==> src/rtl/mem_arbiter_pkg.sv <==
// Shared definitions for the unified-memory arbiter: access size codes,
// arbiter FSM states, port-owner encodings and a counter-width helper.
package mem_arbiter_pkg;

  localparam int unsigned SIZE_W = 2;

  // Access size codes understood by the memory
  typedef enum logic [SIZE_W-1:0] {
    SIZE_BYTE = 2'b00,
    SIZE_HALF = 2'b01,
    SIZE_WORD = 2'b10
  } size_e;

  typedef enum logic [1:0] {
    ST_IDLE = 2'b00,
    ST_WAIT = 2'b01,
    ST_RESP = 2'b10
  } state_e;

  typedef enum logic {
    OWNER_I = 1'b0,
    OWNER_D = 1'b1
  } owner_e;

  // Bits needed for a counter spanning 0..max_val (at least one bit)
  function automatic int unsigned cnt_width(input int unsigned max_val);
    return (max_val < 1) ? 1 : $clog2(max_val + 1);
  endfunction

endpackage

==> src/rtl/mem_arb_pick.sv <==
// Winner select for the shared memory port. Data beats instruction; with
// MEM_ARB_FAIRNESS_EN defined, a streak counter lets a waiting fetch in
// after MAX_D_STREAK consecutive data grants.
module mem_arb_pick
  import mem_arbiter_pkg::*;
#(
  parameter int unsigned MAX_D_STREAK = 4
) (
  input  logic   clk,
  input  logic   rst_n,
  input  logic   en_i,
  input  logic   i_req_i,
  input  logic   d_req_i,
  output logic   gnt_c_o,
  output owner_e win_c_o
);

  localparam int unsigned STREAK_W = cnt_width(MAX_D_STREAK);

  assign gnt_c_o = en_i & (i_req_i | d_req_i);

`ifdef MEM_ARB_FAIRNESS_EN
  logic [STREAK_W-1:0] streak_q, streak_d;
  logic                at_limit;

  assign at_limit = (streak_q == STREAK_W'(MAX_D_STREAK));

  // Data wins unless it has already starved a waiting fetch long enough
  always_comb begin
    win_c_o = d_req_i ? OWNER_D : OWNER_I;
    if (i_req_i && d_req_i && at_limit) win_c_o = OWNER_I;
  end

  // Count data grants taken while the fetch port was waiting
  always_comb begin
    streak_d = streak_q;
    if (gnt_c_o) begin
      if (win_c_o == OWNER_D && i_req_i) streak_d = streak_q + STREAK_W'(1);
      else                               streak_d = '0;
    end
  end

  // Streak register
  always_ff @(posedge clk or negedge rst_n) begin
    if (!rst_n) streak_q <= '0;
    else        streak_q <= streak_d;
  end
`else
  logic [STREAK_W-1:0] unused_streak_max;
  logic                unused_clk_rst;

  assign unused_streak_max = STREAK_W'(MAX_D_STREAK);
  assign unused_clk_rst    = clk ^ rst_n;
  assign win_c_o           = d_req_i ? OWNER_D : OWNER_I;
`endif

endmodule

==> src/rtl/mem_arbiter.sv <==
// Single-port memory arbiter sharing one unified memory between the fetch
// (instruction) and memory-stage (data) ports. Grants are combinational in
// IDLE, the access then waits MEM_LATENCY cycles and the owner sees a
// one-cycle rvalid. Optional fetch fairness: define MEM_ARB_FAIRNESS_EN.
module mem_arbiter
  import mem_arbiter_pkg::*;
#(
  parameter int unsigned ADDR_W       = 32,
  parameter int unsigned DATA_W       = 32,
  parameter int unsigned MEM_LATENCY  = 2,
  parameter int unsigned MAX_D_STREAK = 4
) (
  input  logic              clk,
  input  logic              rst_n,
  input  logic              i_req_i,
  input  logic [ADDR_W-1:0] i_addr_i,
  output logic              i_gnt_c_o,
  output logic              i_rvalid_o,
  output logic [DATA_W-1:0] i_rdata_o,
  input  logic              d_req_i,
  input  logic              d_we_i,
  input  logic [ADDR_W-1:0] d_addr_i,
  input  logic [DATA_W-1:0] d_wdata_i,
  input  logic [SIZE_W-1:0] d_size_i,
  input  logic              d_unsigned_i,
  output logic              d_gnt_c_o,
  output logic              d_rvalid_o,
  output logic [DATA_W-1:0] d_rdata_o,
  output logic              mem_en_c_o,
  output logic              mem_we_c_o,
  output logic [ADDR_W-1:0] mem_addr_c_o,
  output logic [DATA_W-1:0] mem_wdata_c_o,
  output logic [SIZE_W-1:0] mem_size_c_o,
  output logic              mem_unsigned_c_o,
  input  logic [DATA_W-1:0] mem_rdata_i,
  output logic              stall_f_c_o,
  output logic              stall_m_c_o,
  output logic              busy_o
);

  localparam int unsigned CNT_W = cnt_width(MEM_LATENCY);

  state_e              state_q, state_d;
  owner_e              owner_q, owner_d;
  owner_e              win_c;
  logic                we_q, we_d;
  logic [CNT_W-1:0]    cnt_q, cnt_d;
  logic [DATA_W-1:0]   i_rdata_q, i_rdata_d;
  logic [DATA_W-1:0]   d_rdata_q, d_rdata_d;
  logic                i_rvalid_q, i_rvalid_d;
  logic                d_rvalid_q, d_rvalid_d;
  logic                busy_q, busy_d;
  logic                idle_c;
  logic                gnt_c;

  // Grants only happen in IDLE and never while reset is held
  assign idle_c = rst_n & (state_q == ST_IDLE);

  mem_arb_pick #(
    .MAX_D_STREAK (MAX_D_STREAK)
  ) u_pick (
    .clk     (clk),
    .rst_n   (rst_n),
    .en_i    (idle_c),
    .i_req_i (i_req_i),
    .d_req_i (d_req_i),
    .gnt_c_o (gnt_c),
    .win_c_o (win_c)
  );

  // Grant pulse and memory command driven from the winner in the grant cycle
  always_comb begin
    i_gnt_c_o        = 1'b0;
    d_gnt_c_o        = 1'b0;
    mem_en_c_o       = 1'b0;
    mem_we_c_o       = 1'b0;
    mem_addr_c_o     = '0;
    mem_wdata_c_o    = '0;
    mem_size_c_o     = '0;
    mem_unsigned_c_o = 1'b0;
    if (gnt_c) begin
      mem_en_c_o = 1'b1;
      if (win_c == OWNER_D) begin
        d_gnt_c_o        = 1'b1;
        mem_we_c_o       = d_we_i;
        mem_addr_c_o     = d_addr_i;
        mem_wdata_c_o    = d_wdata_i;
        mem_size_c_o     = d_size_i;
        mem_unsigned_c_o = d_unsigned_i;
      end else begin
        i_gnt_c_o        = 1'b1;
        mem_addr_c_o     = i_addr_i;
        mem_size_c_o     = SIZE_WORD;
        mem_unsigned_c_o = 1'b1;
      end
    end
  end

  // Access sequencing: grant, count down the memory latency, respond
  always_comb begin
    state_d    = state_q;
    owner_d    = owner_q;
    we_d       = we_q;
    cnt_d      = cnt_q;
    i_rdata_d  = i_rdata_q;
    d_rdata_d  = d_rdata_q;
    i_rvalid_d = 1'b0;
    d_rvalid_d = 1'b0;
    case (state_q)
      ST_IDLE: begin
        if (gnt_c) begin
          owner_d = win_c;
          we_d    = (win_c == OWNER_D) & d_we_i;
          cnt_d   = CNT_W'(MEM_LATENCY);
          state_d = ST_WAIT;
        end
      end
      ST_WAIT: begin
        cnt_d = cnt_q - CNT_W'(1);
        if (cnt_q == CNT_W'(1)) begin
          state_d = ST_RESP;
          if (owner_q == OWNER_I) begin
            i_rdata_d  = mem_rdata_i;
            i_rvalid_d = 1'b1;
          end else begin
            if (!we_q) d_rdata_d = mem_rdata_i;
            d_rvalid_d = 1'b1;
          end
        end
      end
      ST_RESP: state_d = ST_IDLE;
      default: state_d = ST_IDLE;
    endcase
    busy_d = (state_d != ST_IDLE);
  end

  // State and registered outputs; reset abandons any in-flight access
  always_ff @(posedge clk or negedge rst_n) begin
    if (!rst_n) begin
      state_q    <= ST_IDLE;
      owner_q    <= OWNER_I;
      we_q       <= 1'b0;
      cnt_q      <= '0;
      i_rdata_q  <= '0;
      d_rdata_q  <= '0;
      i_rvalid_q <= 1'b0;
      d_rvalid_q <= 1'b0;
      busy_q     <= 1'b0;
    end else begin
      state_q    <= state_d;
      owner_q    <= owner_d;
      we_q       <= we_d;
      cnt_q      <= cnt_d;
      i_rdata_q  <= i_rdata_d;
      d_rdata_q  <= d_rdata_d;
      i_rvalid_q <= i_rvalid_d;
      d_rvalid_q <= d_rvalid_d;
      busy_q     <= busy_d;
    end
  end

  assign i_rvalid_o  = i_rvalid_q;
  assign d_rvalid_o  = d_rvalid_q;
  assign i_rdata_o   = i_rdata_q;
  assign d_rdata_o   = d_rdata_q;
  assign busy_o      = busy_q;
  assign stall_f_c_o = rst_n & i_req_i & ~i_rvalid_q;
  assign stall_m_c_o = rst_n & d_req_i & ~d_rvalid_q;

endmodule
==> config.mk <==
export PLATFORM = ihp-sg13g2
export DESIGN_NAME = mem_arbiter
export DESIGN_NICKNAME = d
export VERILOG_FILES = /design/src/rtl/mem_arbiter_pkg.sv /design/src/rtl/mem_arb_pick.sv /design/src/rtl/mem_arbiter.sv
export SDC_FILE = /design/constraint.sdc
export NUM_CORES = 1
export LEC_CHECK = 0
export ABC_AREA = 1
export BUFFER_PORTS_ARGS = -buffer_cell sg13g2_buf_2
export CAP_MARGIN = 20
export CORE_ASPECT_RATIO = 1.2
export CORE_UTILIZATION = 44
export CTS_CLUSTER_SIZE = 4
export DETAILED_ROUTE_END_ITERATION = 10
export PLACE_DENSITY_LB_ADDON = 0.1
export SLEW_MARGIN = 20
export SYNTH_ARGS = -nofsm -noshare
export SYNTH_HDL_FRONTEND = slang
export SYNTH_SLANG_ARGS = --single-unit
export TNS_END_PERCENT = 5
==> constraint.sdc <==
create_clock -name clk -period 1.3 [get_ports clk]
set_input_delay 0.325 -clock clk [delete_from_list [all_inputs] [get_ports clk]]
set_output_delay 0.325 -clock clk [all_outputs]
set_load 0.02 [all_outputs]
* After elaboration in Yosys (flattened, before gate mapping)
Cells that the tools add are included.
** Cells by class
- Equal/unequal tests :: 3
- Bitwise logic cells :: 12
- Mux-type cells :: 27
- Reductions and logical operators :: 7
- $add $sub $neg :: 1
** Operators with widths (number)
- two-way mux 32 bit :: 4
- two-way mux 1 bit :: 16
- two-way mux 2 bit :: 5
- one-hot mux 2 bit (2 select lines) :: 2
- bitwise AND 1 bit :: 7
- == test 2 x 1 -> 1 bit (second input constant) :: 2
- inverter 1 bit :: 4
- AND reduction 2 bit :: 2
- AND reduction 4 bit :: 1
- nonzero test 2 bit :: 2
- AND reduction 3 bit :: 1
- zero test 2 bit :: 1
- != test 2 bit (second input constant) :: 1
- subtractor 2 x 1 -> 2 bit (second input constant) :: 1
- bitwise OR 1 bit :: 1
** Word-level totals
- Word-level logic and storage cells :: 59
- Output and inout port bits :: 140
- Flip-flop bits (word level) :: 73

* Longest topological paths before layout
Gate-level depths: netlist of run 1.
- Word-level depth :: 6
- Mapped depth :: 8
- Gate-level depth less buffers :: 6

* Cells and area by module
A second synthesis of run 1 with hierarchy kept.
** Unflattened totals
- Cell total of the unflattened synthesis :: 466
- Area total of the unflattened synthesis :: 6680.6 µm²
** By module, submodules not included
- mem_arbiter :: area each 6649.8 µm², seq. area each 3576.2 µm², instances 1, cells an instance 463
- mem_arb_pick :: area each 30.8 µm², seq. area each 0.0 µm², instances 1, cells an instance 3

* Worst setup path before layout of run 1
No wires, ideal clock.
- Path kind :: input port to output port
- Start point :: input rst_n
- End point :: output mem_addr_c_o[22]
- Buffers on the path :: 2
- Stages on the path :: 8
- Required time :: 975 ps
- Arrival :: 1021 ps
- Slack :: -46 ps
- Cells stage by stage :: nand2_1 -> inv_1 -> nand2_1 -> buf_2 -> inv_1 -> buf_1 -> nand2_1 -> nand2_1
** On the way
- Longest elaborated chain between the ends :: 3
** RTL lines
- start: declaration :: line mem_arbiter.sv:14 : input logic rst_n,
- bitwise AND 1 bit :: line mem_arbiter.sv:57 : assign idle_c = rst_n & (state_q == ST_IDLE);
- bitwise AND 1 bit :: line mem_arb_pick.sv:20 : assign gnt_c_o = en_i & (i_req_i | d_req_i);
- two-way mux 32 bit :: line mem_arbiter.sv:81 : if (gnt_c) begin
- end: declaration :: line mem_arbiter.sv:31 : output logic [ADDR_W-1:0] mem_addr_c_o,
Every way passes these cells.

* Worst setup path in the final report of run 1
- Start point :: register state_q[0]
- End point :: output mem_addr_c_o[14]
** On the way
- Longest elaborated chain between the ends :: 4
** RTL lines
- start: declaration :: line mem_arbiter.sv:43 : state_e state_q, state_d;
- start signal: assignment :: line mem_arbiter.sv:150 : state_q <= state_d;
- zero test 2 bit :: line mem_arbiter.sv:57
- bitwise AND 1 bit :: line mem_arbiter.sv:57
- bitwise AND 1 bit :: line mem_arb_pick.sv:20
- two-way mux 32 bit :: line mem_arbiter.sv:81
Every way passes these cells.

==> flow_metrics.tcl, run 1 <==
set metrics [dict create \
    status "finished with violations" \
    failed_checks "fanout limit, setup timing" \
    yosys-mux-area-fraction_pct 0 \
    drv_fanout 1 \
    rsz0062_at_grt "yes" \
    vias_per_cell 5.131 \
    rrSetupSlack_ns 0.12 \
    maxCapViolations 0 \
    fin_crit_sh_pct 113.8 \
    clk_latency_ns 0.33 \
    fin_crit_ns 1.480 \
    synth-xor-area-share_pct 0 \
    ys_seq_area_share_pct 53.34 \
    ctsHoldBuffers 0 \
    grt_use_total_pct 10.65 \
    setup_viol 69 \
    drive_above_1_share_pct 44.47 \
    synth_compound_area_share_pct 5.196 \
    via_count 4177 \
    dieHeight_microns 170.2 \
    relSlewSlack_pct 90.73 \
    dp_hpwl_microns 16900 \
    coreArea_sq_um 14860 \
    portBuffers 275 \
    power_frac_seq_pct 48.2 \
    synthCells 466 \
    fmax_ghz 0.6758 \
    irDropWorstVdd_v 0.01878 \
    power.leakage_uw 0.3582 \
    nWellTaps 0 \
    worstMarginPinSlew_ns 0.2324 \
    fin_ws_ns -0.1798 \
    slew_violations 0 \
    yosysUniqueCellTypes 18 \
    power_uw 10200 \
    combPwrFrac_pct 36.6 \
    dieArea_sq_um 25140 \
    post-route-util_pct 71.39 \
    initial_utilization_pct 45.12 \
    finalHoldViolCount 0 \
    grt_max_degree 17 \
    grt_pass1_wl_microns 29830 \
    critPathLaunchType "flop" \
    cts.clk_slew.worst_paths_ns 0.03 \
    syn-num-nets 602 \
    critPathRequiredTime_ns 0.98 \
    grt-ovfl-total 0 \
    area_growth_pct 58.24 \
    yosys.area_share.simple_pct 33.26 \
    num_io_pins 276 \
    num_rows 35 \
    nFillCells 727 \
    final_common_cell "buf_2" \
    fin_nets 945 \
    cts_max_path_buffers 2 \
    drt_iter0_drc 179 \
    final_cell_mix "buf_2 (269), nand2_1 (175), dfrbpq_1 (71)" \
    syn_area_sq_um 6704 \
    totalWireLength_microns 20940 \
    p_per_area_nw_per_um2 961.7 \
    syn_avg_cell_area_sq_um 14.39 \
    synth_seq_cells 73 \
    hp-class "input port to flop" \
    drc 0 \
    crit_path_end_kind "output pin" \
    ant_nets 0 \
    power.internal_uw 7043 \
    drt_first_pass_iters 4 \
    gp_congestion 0.5370 \
    swShare_pct 30.97 \
    htreeDepth 4 \
    antenna_found_initial 0 \
    synth_comb_area_leader "simple AND/OR/NAND/NOR gates" \
    grt_pass1_vias 4110 \
    clkPwrFrac_pct 15.2 \
    cts-root-buf "buf_4" \
    arrival_ns 1.15 \
    switchingPower_uw 3159 \
    cts_buffers 17 \
    wl_per_cell_microns 25.73 \
    clock-sinks 73 \
    yosysWarnings 1 \
    num_antenna_cells 0 \
    final.setup_skew_ns 0.01574 \
    crit_type "flop to output pin" \
    cp_max_fo 8 \
    die_x_microns 147.7 \
    tritoncts "built" \
]
==> repair_timing <==
item,4_1_cts,5_1_grt
setup buffers,4,7
endpoints found under the setup margin,71,77
pin swaps,5,4
resized for setup,35,47
==> critical path, stage by stage (launching register included) <==
cell and delay [ns]:
dfrbpq_2 0.19, nor2_2 0.08, nand2_2 0.07, nor2_2 0.07, buf_8 0.10, buf_16 0.08
buf_16 0.07, nand2_2 0.04, nand2_1 0.03, buf_2 0.10
==> power groups by stage <==
stage | Combinational (uW) | Clock (uW) | Sequential [uW]
6_report | 3730 | 1550 | 4920
5_1_grt | 4070 | 1660 | 5000
4_1_cts | 3600 | 1570 | 4930
3_5_place_dp | 3470 | 0 | 4940
3_3_place_gp | 3380 | 0 | 4930
2_1_floorplan | 1260 | 0 | 5440
==> metrics by stage <==
step                area (sq um)  setup slack, ns  TNS (ns)  hold slack (ns)  cells
floorplan                   6710          0.01575         0           0.2785    466
detailed placement          9526          -0.3162    -12.41           0.2773    779
finish                     10610          -0.1798    -7.423           0.1725    814
global route               10610          -0.2577    -12.86           0.1363    814
global placement            9518          -0.1494    -7.568           0.2752    778
CTS                        10210          -0.2106    -7.808           0.1646    807
==> worst paths after layout <==
kind | from | end | depth (start not counted)
worst max-delay path | state_q[0] | mem_addr_c_o[14] | 9
worst min-delay path | mem_rdata_i[12] | i_rdata_o[12] | 3
worst max register to register | state_q[1] | i_rdata_o[15] | 8
worst min register to register | d_rdata_o[29] | d_rdata_o[29] | 2
max in group asynchronous | rst_n | d_rdata_o[11] | 5
min in group asynchronous | rst_n | state_q[0] | 2
==> metal layers <==
layer	global-route usage (%)	up-vias	wire length, microns
Metal5	0	-	36
Metal2	27.06	1888	11260
Metal3	16.69	74	9298
Metal1	-	2210	-
Metal4	0.05508	5	346
==> layout make-up <==
type | count | area [sq um] | area share, %
Clock buffer | 17 | 391.9 | 3.694
Clock inverter | 7 | 38.10 | 0.3592
Inverter | 44 | 243.1 | 2.292
Multi-Input combinational cell | 318 | 2716 | 25.60
Sequential cell | 73 | 3580 | 33.74
Timing Repair Buffer | 355 | 3640 | 34.31
==> flip-flops by register name, indices dropped and copies added, names as in the netlist <==
register    cells
state_q         2
owner_q         1
busy_o          1
d_rdata_o      32
d_rvalid_o      1
i_rdata_o      32
i_rvalid_o      1
we_q            1
cnt_q           2
==> cell families (layout without fill, tap and decap cells) <==
kind of cell	Yosys count	in the layout
AOI/OAI and AO/OA	38	38
buffers and inverters	75	423
DFF	73	73
and+or+nand+nor	280	280
==> synthesized netlist by cell type <==
library cell | number | area share (%)
a21o_1 | 1 | 0.19
a21oi_1 | 2 | 0.27
buf_1 | 18 | 1.9
buf_2 | 7 | 0.95
buf_4 | 3 | 0.65
buf_8 | 3 | 1.1
dfrbpq_1 | 73 | 53
inv_1 | 43 | 3.5
inv_2 | 1 | 0.11
nand2_1 | 202 | 22
nand2_2 | 1 | 0.16
nand3_1 | 2 | 0.27
nand3b_1 | 1 | 0.19
nand4_1 | 32 | 5.2
nor2_1 | 6 | 0.65
nor2_2 | 2 | 0.32
nor2b_1 | 34 | 4.6
o21ai_1 | 35 | 4.7
Power figures use the tool's default switching activity.
==> run 2, diff against run 1 <==
==> constraint.sdc (replaced) <==
create_clock -name clk -period 1.3 [get_ports clk]
set_input_delay 0.13 -clock clk [delete_from_list [all_inputs] [get_ports clk]]
set_output_delay 0.13 -clock clk [all_outputs]
set_load 0.02 [all_outputs]
==> run 2 against run 1 <==
The run still ends with fanout limit, setup timing unresolved. Sequential power barely moved. Final cell count rose by 3.6%. Total power fell by 0.44%. Fmax rose by 12%. Count of clock-buffer cells in the layout did not move. Critical endpoint is now mem_addr_c_o[25].
==> flow_metrics.tcl, run 2 (same netlist as run 1, synthesis figures left out) <==
set metrics [dict create \
    worstMarginPinSlew_ns 0.2455 \
    antenna_found_initial 0 \
    area_growth_pct 61.81 \
    rrSetupSlack_ns 0.11 \
    vias_per_cell 5.171 \
    num_antenna_cells 0 \
    power_uw 10160 \
    drv_fanout 1 \
    crit_type "flop to output pin" \
    grt_pass1_wl_microns 30270 \
    grt_use_total_pct 10.87 \
    setup_viol 7 \
    portBuffers 275 \
    maxCapViolations 0 \
    p_per_area_nw_per_um2 936.3 \
    fmax_ghz 0.7575 \
    wl_per_cell_microns 25.81 \
    totalWireLength_microns 21750 \
    crit-reg2reg-launch "state_q[0]" \
    clk_latency_ns 0.34 \
    drc 0 \
    fin_ws_ns -0.02008 \
    finalHoldViolCount 0 \
    power.leakage_uw 0.3475 \
    fin_crit_ns 1.320 \
    rr_endpoint "d_rdata_o[3]" \
    cts_buffers 17 \
    drt_first_pass_iters 7 \
    grt_max_degree 17 \
    failed_checks "fanout limit, setup timing" \
    fin_nets 974 \
    endpoint "mem_addr_c_o[25]" \
    drive_above_1_share_pct 41.52 \
    place_ws_ns 0.1177 \
    post-route-util_pct 73.00 \
    drt_iter0_drc 186 \
    num_io_pins 276 \
    htreeDepth 4 \
    status "finished with violations" \
    slew_violations 0 \
    coreArea_sq_um 14860 \
    dpl_cell_area_sq_um 9408 \
    fin_crit_sh_pct 101.5 \
    clock-sinks 73 \
    die_x_microns 147.7 \
    arrival_ns 1.19 \
    final_common_cell "buf_2" \
    irDropWorstVdd_v 0.01462 \
    dp_hpwl_microns 17070 \
    final.setup_skew_ns 0.006067 \
    cts-root-buf "buf_4" \
    crit_start "state_q[0]" \
    design_area_sq_um 10850 \
    grt-ovfl-total 0 \
    final_cell_mix "buf_2 (274), nand2_1 (173), dfrbpq_1 (71)" \
    tritoncts "built" \
    multiInputGateArea_sq_um 2693 \
    ant_nets 0 \
    dieHeight_microns 170.2 \
    critPathRequiredTime_ns 1.17 \
    worstRegToRegCells 7 \
    seq_area_sq_um 3580 \
    gp_congestion 0.5299 \
    num_rows 35 \
    nWellTaps 0 \
    initial_utilization_pct 45.12 \
    crit_path_end_kind "output pin" \
    grt_pass1_vias 4222 \
    critPathLaunchType "flop" \
    via_count 4359 \
    nFillCells 700 \
    dieArea_sq_um 25140 \
    cts.clk_slew.worst_paths_ns 0.03 \
    cp_max_fo 4 \
    hp-class "input port to flop" \
    relSlewSlack_pct 90.21 \
    cts_max_path_buffers 2 \
    rsz0062_at_grt "yes" \
]
run 2: changes by cell type in the layout (fill, tap and decap cells not counted), sizes merged:
cell,delta
dlygate4sd3,+32
buf,-3
run 2: repair_timing:
item	CTS	global route
hold endpoints to repair	64	0
gates cloned	0	0
hold buffers	32	0
pin swaps	3	4
resized for setup	18	53
setup buffers	5	4
endpoints found under the setup margin	58	59
run 2: per-layer routing:
layer	GRT usage, %	wire (microns)	up-vias
Metal1	-	-	2263
Metal2	28.16	11760	1977
Metal3	16.64	9339	116
Metal4	0.05508	645	3
Metal5	0	13	-
run 2: cell type report:
type                            instances  area share [%]
Sequential cell                        73           33.00
Multi-Input combinational cell        318           24.82
Inverter                               44           2.241
Clock inverter                          7          0.3512
Clock buffer                           17           3.613
Timing Repair Buffer                  384           35.98
run 2: report_power, final:
part	internal [uW]	total, uW	switching, uW
logic	1500	3670	2170
clock network	943	1560	616
registers	4550	4930	376
run 2: worst min-delay path by stage:
stage / from / end / slack, ns / cells past startpoint
4_1_cts: d_we_i / we_q / 0.05 / 3
2_1_floorplan: rst_n / busy_o / 0.23 / 0
6_report: d_we_i / we_q / 0.06 / 3
5_1_grt: d_we_i / we_q / 0.05 / 3
3_5_place_dp: d_rdata_o[22] / d_rdata_o[22] / 0.28 / 2
3_3_place_gp: d_rdata_o[15] / d_rdata_o[15] / 0.28 / 2
run 2: worst max-delay path, stage by stage, from the launching register on:
cell	delay, ns
dfrbpq_2	0.19
nor2_2	0.08
nand2_2	0.06
nor2_2	0.13
buf_2	0.14
buf_8	0.08
nand2_2	0.04
nand2_1	0.04
buf_2	0.11
run 2: stage by stage:
stage	TNS, ns	std cells	hold WS, ns
finish	-0.05675	843	0.05663
global route	-1.523	843	0.05300
detailed placement	0	778	0.2778
global placement	0	778	0.2757
CTS	0	839	0.04547
floorplan	0	466	0.2270
